File: src/rtl/reg_file_hs.sv
// rtl/reg_file_hs.sv - multi-port register file, per-port four-phase req/ack handshake
// Optional macro REG_FILE_BYPASS_EN forwards same-edge write data to committing reads.
module reg_file_hs #(
    parameter int DATA_W  = 32,
    parameter int ADDR_W  = 4,
    parameter int NUM_RD  = 4,
    parameter int NUM_WR  = 3,
    parameter int ACK_LAT = 2
) (
    input  logic                     clk,
    input  logic                     rst_n,
    input  logic [NUM_RD-1:0]        rd_req,
    input  logic [NUM_RD*ADDR_W-1:0] rd_addr,
    output logic [NUM_RD*DATA_W-1:0] rd_data,
    output logic [NUM_RD-1:0]        rd_ack,
    input  logic [NUM_WR-1:0]        wr_req,
    input  logic [NUM_WR*ADDR_W-1:0] wr_addr,
    input  logic [NUM_WR*DATA_W-1:0] wr_data,
    output logic [NUM_WR-1:0]        wr_ack,
    input  logic                     pc_wr,
    input  logic [DATA_W-1:0]        pc_wdata,
    output logic [DATA_W-1:0]        pc,
    input  logic                     cpsr_wr,
    input  logic [DATA_W-1:0]        cpsr_wdata,
    output logic [DATA_W-1:0]        cpsr
);

    localparam int DEPTH = 2**ADDR_W;
    localparam int CNT_W = 4;
    localparam logic [CNT_W-1:0] CNT_LOAD = CNT_W'(ACK_LAT - 1);

    typedef enum logic [1:0] {
        S_IDLE = 2'd0,
        S_WAIT = 2'd1,
        S_ACK  = 2'd2
    } state_e;

    logic [DATA_W-1:0] regs_q [DEPTH];
    logic [DATA_W-1:0] regs_d [DEPTH];
    logic [DATA_W-1:0] cpsr_q;
    logic [NUM_WR-1:0] wr_commit;
    logic [NUM_RD-1:0] rd_commit;

    genvar g;

    for (g = 0; g < NUM_WR; g++) begin : g_wr
        state_e           st_q, st_d;
        logic [CNT_W-1:0] cnt_q, cnt_d;
        logic             commit;

        always_comb begin
            st_d   = st_q;
            cnt_d  = cnt_q;
            commit = 1'b0;
            case (st_q)
                S_IDLE: begin
                    if (wr_req[g]) begin
                        st_d  = S_WAIT;
                        cnt_d = CNT_LOAD;
                    end
                end
                S_WAIT: begin
                    if (!wr_req[g]) begin
                        st_d = S_IDLE;
                    end else if (cnt_q != '0) begin
                        cnt_d = cnt_q - 1'b1;
                    end else begin
                        commit = 1'b1;
                        st_d   = S_ACK;
                    end
                end
                S_ACK: begin
                    if (!wr_req[g]) st_d = S_IDLE;
                end
                default: st_d = S_IDLE;
            endcase
        end

        always_ff @(posedge clk or negedge rst_n) begin
            if (!rst_n) begin
                st_q  <= S_IDLE;
                cnt_q <= '0;
            end else begin
                st_q  <= st_d;
                cnt_q <= cnt_d;
            end
        end

        assign wr_commit[g] = commit;
        assign wr_ack[g]    = (st_q == S_ACK);
    end

    // Lowest port index is applied last so it wins; any port write overrides pc_wr.
    always_comb begin
        regs_d = regs_q;
        if (pc_wr) regs_d[DEPTH-1] = pc_wdata;
        for (int w = NUM_WR - 1; w >= 0; w--) begin
            if (wr_commit[w]) begin
                regs_d[wr_addr[w*ADDR_W +: ADDR_W]] = wr_data[w*DATA_W +: DATA_W];
            end
        end
    end

    always_ff @(posedge clk or negedge rst_n) begin
        if (!rst_n) begin
            for (int i = 0; i < DEPTH; i++) regs_q[i] <= '0;
        end else begin
            for (int i = 0; i < DEPTH; i++) regs_q[i] <= regs_d[i];
        end
    end

    for (g = 0; g < NUM_RD; g++) begin : g_rd
        state_e            st_q, st_d;
        logic [CNT_W-1:0]  cnt_q, cnt_d;
        logic              commit;
        logic [DATA_W-1:0] rd_src;
        logic [DATA_W-1:0] rd_q;

        always_comb begin
            st_d   = st_q;
            cnt_d  = cnt_q;
            commit = 1'b0;
            case (st_q)
                S_IDLE: begin
                    if (rd_req[g]) begin
                        st_d  = S_WAIT;
                        cnt_d = CNT_LOAD;
                    end
                end
                S_WAIT: begin
                    if (!rd_req[g]) begin
                        st_d = S_IDLE;
                    end else if (cnt_q != '0) begin
                        cnt_d = cnt_q - 1'b1;
                    end else begin
                        commit = 1'b1;
                        st_d   = S_ACK;
                    end
                end
                S_ACK: begin
                    if (!rd_req[g]) st_d = S_IDLE;
                end
                default: st_d = S_IDLE;
            endcase
        end

`ifdef REG_FILE_BYPASS_EN
        assign rd_src = regs_d[rd_addr[g*ADDR_W +: ADDR_W]];
`else
        assign rd_src = regs_q[rd_addr[g*ADDR_W +: ADDR_W]];
`endif

        always_ff @(posedge clk or negedge rst_n) begin
            if (!rst_n) begin
                st_q  <= S_IDLE;
                cnt_q <= '0;
                rd_q  <= '0;
            end else begin
                st_q  <= st_d;
                cnt_q <= cnt_d;
                if (commit) rd_q <= rd_src;
            end
        end

        assign rd_commit[g]                = commit;
        assign rd_ack[g]                   = (st_q == S_ACK);
        assign rd_data[g*DATA_W +: DATA_W] = rd_q;
    end

    always_ff @(posedge clk or negedge rst_n) begin
        if (!rst_n) begin
            cpsr_q <= '0;
        end else if (cpsr_wr) begin
            cpsr_q <= cpsr_wdata;
        end
    end

    assign pc   = regs_q[DEPTH-1];
    assign cpsr = cpsr_q;

endmodule

File: config.mk
export PLATFORM = ihp-sg13g2
export DESIGN_NAME = reg_file_hs
export DESIGN_NICKNAME = d
export VERILOG_FILES = /design/src/rtl/reg_file_hs.sv
export SDC_FILE = /design/constraint.sdc
export NUM_CORES = 2
export LEC_CHECK = 0
export ABC_AREA = 1
export BUFFER_PORTS_ARGS = -buffer_cell sg13g2_buf_2
export CORE_MARGIN = 30
export CORE_UTILIZATION = 50
export CTS_CLUSTER_SIZE = 8
export DETAILED_ROUTE_END_ITERATION = 6
export PLACE_DENSITY_LB_ADDON = 0.12
export SLEW_MARGIN = 30
export SYNTH_ARGS = -nofsm -noshare
export SYNTH_HDL_FRONTEND = slang
export SYNTH_SLANG_ARGS = --single-unit
File: constraint.sdc
create_clock -name clk -period 3.15 [get_ports clk]
set_clock_uncertainty 0.15 [all_clocks]
set_input_delay 0.4725 -clock clk [delete_from_list [all_inputs] [get_ports clk]]
set_output_delay 0.4725 -clock clk [all_outputs]
set_load 0.02 [all_outputs]
# Word level (Yosys, flattened, before mapping)
# Cells that the tools add are included.
dict set report totals {
  input_bits 199
  elab_cells 255
  out_inout_bits 199
  ff_bits 714
}
dict set report classes {
  bitwise_logic 7
  n_reduce_logical 38
  n_mux 109
  magnitude_cmp 10
  n_eq_ne 49
  add_sub_neg 7
}
# operator count
set ops {}
lappend ops {{$bwmux 512} 3}
lappend ops {{$mux 512} 3}
lappend ops {{$bmux 32 s4} 4}
lappend ops {{$demux 32 s4} 3}
lappend ops {{$mux 32} 12}
lappend ops {{$mux 4} 21}
lappend ops {{$mux 2} 28}
lappend ops {{$ne 2x2->1 const B} 28}
lappend ops {{$pmux 4 s2} 7}
lappend ops {{$pmux 2 s3} 7}
lappend ops {{$ge 5x5->1 const B} 7}
lappend ops {{$not 4->5} 7}
lappend ops {{$reduce_and 4->1} 7}
lappend ops {{$reduce_bool 4->1} 7}
lappend ops {{$sub 4x1->4 const B} 7}
lappend ops {{$mux 1} 21}
lappend ops {{$ne 3x3->1 const B} 7}
lappend ops {{$reduce_and 3->1} 7}
lappend ops {{$lt 5x1->1 const B} 3}
lappend ops {{$eq 2x1->1 const B} 7}
lappend ops {{$eq 2x2->1 const B} 7}
lappend ops {{$logic_not 2->1} 7}
lappend ops {{$reduce_bool 2->1} 7}
lappend ops {{$logic_and 1x1->1} 3}

# Logic depth before layout (Yosys ltp)
dict set report logic_depth {
  depth_word 11
  depth_mapped 15
}

# Least setup slack after synthesis
# Ideal clock, no wire load.
dict set report synth_timing {
  path_type {input-to-reg}
  start {input port wr_req[1]}
  end {register regs_q, in the netlist pc[21]}
  required_ns 2.881
  cell_stages 14
  path_slack_ns 1.382
  arrival_ns 1.499
  cell_sequence {nand3_1 buf_4 nor3_2 buf_8 nand2_1 nor2_1 buf_8 nor2_1 buf_8 and2_1 buf_4 buf_8 nand2_1 nand2_1}
}
dict set report synth_via {
  elab_chain_len 5
}
# item line
set synth_rtl {}
lappend synth_rtl {{from (decl)} 16} ;# input logic [NUM_WR-1:0] wr_req,
lappend synth_rtl {{$mux 1 (*)} 63} ;# if (!wr_req[g]) begin
lappend synth_rtl {{$mux 1 (*)} 55} ;# case (st_q)
lappend synth_rtl {{$mux 512 (*)} 98} ;# if (wr_commit[w]) begin
lappend synth_rtl {{$bwmux 512} 99} ;# regs_d[wr_addr[w*ADDR_W +: ADDR_W]] = wr_data[w*DATA_W +: DATA_W];
lappend synth_rtl {{$mux 512 (*)} 98}
lappend synth_rtl {{to (decl)} 38} ;# logic [DATA_W-1:0] regs_q [DEPTH];
# Every way passes the cells marked *; elsewhere a longest branch is shown, timed or not.
# A chain may end at the register's enable or synchronous reset.

# Worst setup path in the final report
dict set report layout_timing {
  start {input port wr_req[1]}
  end {register regs_q[423] in the netlist's numbering}
}
# Same word-level chain as after synthesis.

==> flow_results.org <==
** Setup path
- In this run the worst path has a maximum fanout of 8.
- Kind of capture point of the worst setup path :: flip-flop
- At the worst endpoint, the required time is 3250 ps.
- Cell breakdown of the critical path :: dlygate4sd3_1 > buf_2 > nand3_1 > nor3_2 > nand3_1 > nand3_1 > buf_2 > buf_2 > nand2_1 > nor2_1 > nor2_1
- The slowest stage of the critical path belongs to the cell nand3_1.
- Element type at the critical path start :: input pin
- Sum of buffers and inverters on the critical path :: 4
- The setup path with the least slack is of type in2reg.
- The cell family contributing the most delay on the critical path is simple AND/OR/NAND/NOR gates.
- Data arrival time of the worst path :: 2950 ps
- The largest single stage delay on the critical path is 430 ps.

** Outcome
- Failing checks :: max-fanout violations
- The run finished, with violations left.

** Place
- Input and output buffers added on the ports amount to 397.
- In this run, placement finished with an instance count of 10799.
- Summing all placed instances gives a cell area of 0.117 sq mm.
- RePlAce Congestion :: 0.649
- Detailed placement ended at an HPWL of 388000 um.

** Global route
- Global-route total usage across every layer :: 0.192
- The first global-routing pass estimated 618000 um of wire.
- The initial antenna violation count is 14.
- Largest net degree at the start of global routing :: 17
- The via count of the first global-routing pass is 68408.
- Summed over all layers, the global routing overflow is 0.

** STA
- The worst path in the final design needs a cycle of 2850 ps, including I/O delays and setup.
- At the pin with the least slew margin, the transition time is 637 ps.
- Of the available clock period, the critical path in the final layout requires 0.905.
- Worst slew slack as a fraction of its limit :: 0.746
- Timing would allow up to 0.351 GHz.
- Total negative slack for setup checks :: 0 ps
- The final count of hold timing violations is 0.
- Number of pins with negative max-slew slack in the final report :: 0
- Setup repair after global routing missed its margin :: false
- Pins over their fanout limit :: 1
- Setup violations remaining at the end of the flow were counted as 0.

** Route
- After detailed routing, the number of vias per cell comes to 7.12.
- Count of antenna-violating nets left after detailed routing :: 0
- For this block, the routed nets add up to 456000 um of wire.
- Remaining design rule violation count :: 0
- After detailed routing, the average wire length per cell comes to 41.8 um.
- Metal4 WL :: 45400 um
- The first routing iteration left 8306 violations.
- The pre-antenna-repair detailed-routing pass consisted of 5 iterations.
- The detailed router placed 77711 vias in this run.
- In the detailed route, the total length drawn on Metal3 is 224000 um.
- The detailed router put a total of 168000 um of wire on Metal2.

** CTS
- After clock tree synthesis, the repair step resized 0 gates.
- Clock Root Buffer :: buf_16
- CTS tree :: built
- Clock network latency to the later pin of the worst-skew pair :: 380 ps
- Maximum buffer depth of the clock tree :: 3
- In this run the number of H-tree levels came out at 4.
- Clock-pin slew was measured on the worst setup and hold paths at 20 ps.
- Number of sinks driven by the clock tree :: 714
- The number of clock buffers added by TritonCTS is 107.

** Pwr
- Cell leakage power :: 7080 nW
- The share of total power dissipated in combinational logic is 0.257.
- Cell internal power was estimated by the tool at 26.5 mW.
- Sw frac :: 0.366
- Clock share of power :: 0.198
- Switching power :: 15.3 mW
- Peak supply drop :: 9820 uV
- Power spread over the standard cell area amounts to 342 mW/mm^2.
- Portion of total power attributed to sequential cells :: 0.545

** Yosys
- Fraction of the yosys area taken by sequential cells :: 0.304
- Netlist area before placement :: 0.115 sq mm
- Mapped Nets :: 10394
- For this run, the number of Yosys warnings is 1.
- Mean post-synth cell area :: 11.3 sq um
- Top-area cell type share of the netlist area :: 0.304
- Synthesized instance count :: 10195
- Of all cell types, the one taking the most synthesized area is dfrbpq_1.
- Ranking of synthesized cells by area :: dfrbpq_1, nand2_1, a21oi_1
- In this run, synthesis produced a sequential element count of 714.
- Number of library cell types mapped by synthesis :: 29

** Cells and area
- The area growth from synthesis to layout is 6.17%.
- Net total in the final layout :: 11108
- After routing the design area is 0.122 sq mm.
- The filler cells instantiated in the layout total 13982.
- After the flow finishes, the layout carries non-filler instances totaling 10921.
- The multi-input combinational cells in the finished layout cover a total of 0.0637 sq mm.
- Final cell utilization of the core :: 0.536
- The sequential cells in the finished layout cover a total of 0.0350 sq mm.
- In the layout the commonest cells are nand2_1, nor2_1, buf_1, a21oi_1, nand3_1.
- Of the cells placed in the final design, the portion with a size suffix greater than 1 is 0.0636.
- The library cell used most frequently in the layout, excluding fill and tap cells, is nand2_1.

** Die
- The initial utilization of the core area, before any placement, comes to 0.504.
- Area inside the core boundary :: 0.228 sq mm
- The floorplan step defined a die boundary enclosing 0.292 sq mm.
- The die is 540 um wide.
- From bottom edge to top edge, the die measures 540 um.
- Std-Cell Rows :: 126
- Across the placement rows, the number of tap cells is 0.
- Top-Level Pins :: 398

** Run
- Across the run, the number of max-cap violations was 0.

** Hold path
- The worst hold path belongs to the class reg2reg.
cell type report:
| class | count | share of cell area |
|---|---|---|
| Timing Repair Buffer | 1997 | 0.129 |
| Sequential cell | 714 | 0.286 |
| Inverter | 497 | 0.0225 |
| Multi-Input combinational cell | 7592 | 0.521 |
| Antenna cell | 5 | 0.000223 |
| Clock buffer | 114 | 0.0421 |
| Clock inverter | 2 | 0.000104 |
final timing paths:
kind	startpoint	endpoint	slack, ps	cells after the start
worst max-delay path	wr_req[1]	regs_q[423]	300	11
worst min-delay path	g_rd[3].cnt_q[3]	g_rd[3].cnt_q[3]	120	1
worst max register to register	g_wr[0].st_q[0]	regs_q[68]	590	10
worst min register to register	g_rd[3].cnt_q[3]	g_rd[3].cnt_q[3]	120	1
max in group asynchronous	rst_n	regs_q[354]	1640	5
min in group asynchronous	rst_n	pc[16]	290	1
flip-flops by register name, summed over array words and instances, names as in the netlist:
register    cells
regs_q        480
g_wr.cnt_q     12
g_rd.rd_q     128
g_wr.st_q       6
g_rd.cnt_q     16
g_rd.st_q       8
cpsr           32
pc             32
worst reg2reg max path, stage by stage, from the launching register on:
cell and delay, ps:
dfrbpq_1 220, nand3_1 290, nor3_2 170, buf_1 260, nand3_1 360, nand3_1 380, buf_2 220, buf_8 110
buf_1 150, nor2_1 60, nor2_1 70
what timing repair did:
| item | in CTS | in global routing |
|---|---|---|
| setup buffers | 0 | 0 |
| hold endpoints to repair | 1 | 0 |
| hold buffers | 1 | 0 |
per-layer routing:
metal / share of wire / GRT usage
Metal2: 0.37 / 0.379
Metal3: 0.49 / 0.350
Metal4: 0.099 / 0.0198
Metal5: 0.042 / 0.0215
stage by stage:
step                      total power [mW]  hold WS, ps  setup slack (ps)
after global placement                32.6          115               436
after CTS                             41.0        0.926               551
after global routing                  42.9         7.67               343
after floorplan                       26.6          107              1380
final                                 41.8          125               299
after detailed placement              32.9          119               391
Yosys cell counts:
cell type / number
nand2_1: 1891
buf_8: 97
buf_4: 202
buf_16: 2
nor4_1: 1
inv_2: 25
and2_1: 31
nand2b_2: 1
a22oi_1: 50
nor3_1: 31
mux2_1: 34
o21ai_1: 1133
inv_4: 1
nor2b_1: 42
nand4_1: 17
inv_1: 471
nor2_1: 1606
nand3_1: 1236
nor3_2: 6
a21o_1: 112
dfrbpq_1: 714
buf_1: 774
buf_2: 317
nand3b_1: 45
nand2_2: 14
a21oi_1: 1301
nand2b_1: 19
nor2_2: 13
or3_1: 9
cells by family after synthesis:
kind of cell    after synthesis  share of synthesized area
flops                       714                      0.304
buf+inv                    1889                      0.144
simple gates               4962                      0.339
compound gates             2596                      0.209
mux                          34                    0.00536
power groups by stage:
stage                     Combinational (mW)  Clock [mW]  Sequential (mW)
after global placement                  10.2           0             22.5
final                                   10.8        8.27             22.8
after global routing                    11.6        8.50             22.7
after floorplan                         7.65           0             18.9
after detailed placement                10.4           0             22.5
after CTS                               10.4        8.17             22.4
Power figures use the tool's default switching activity.
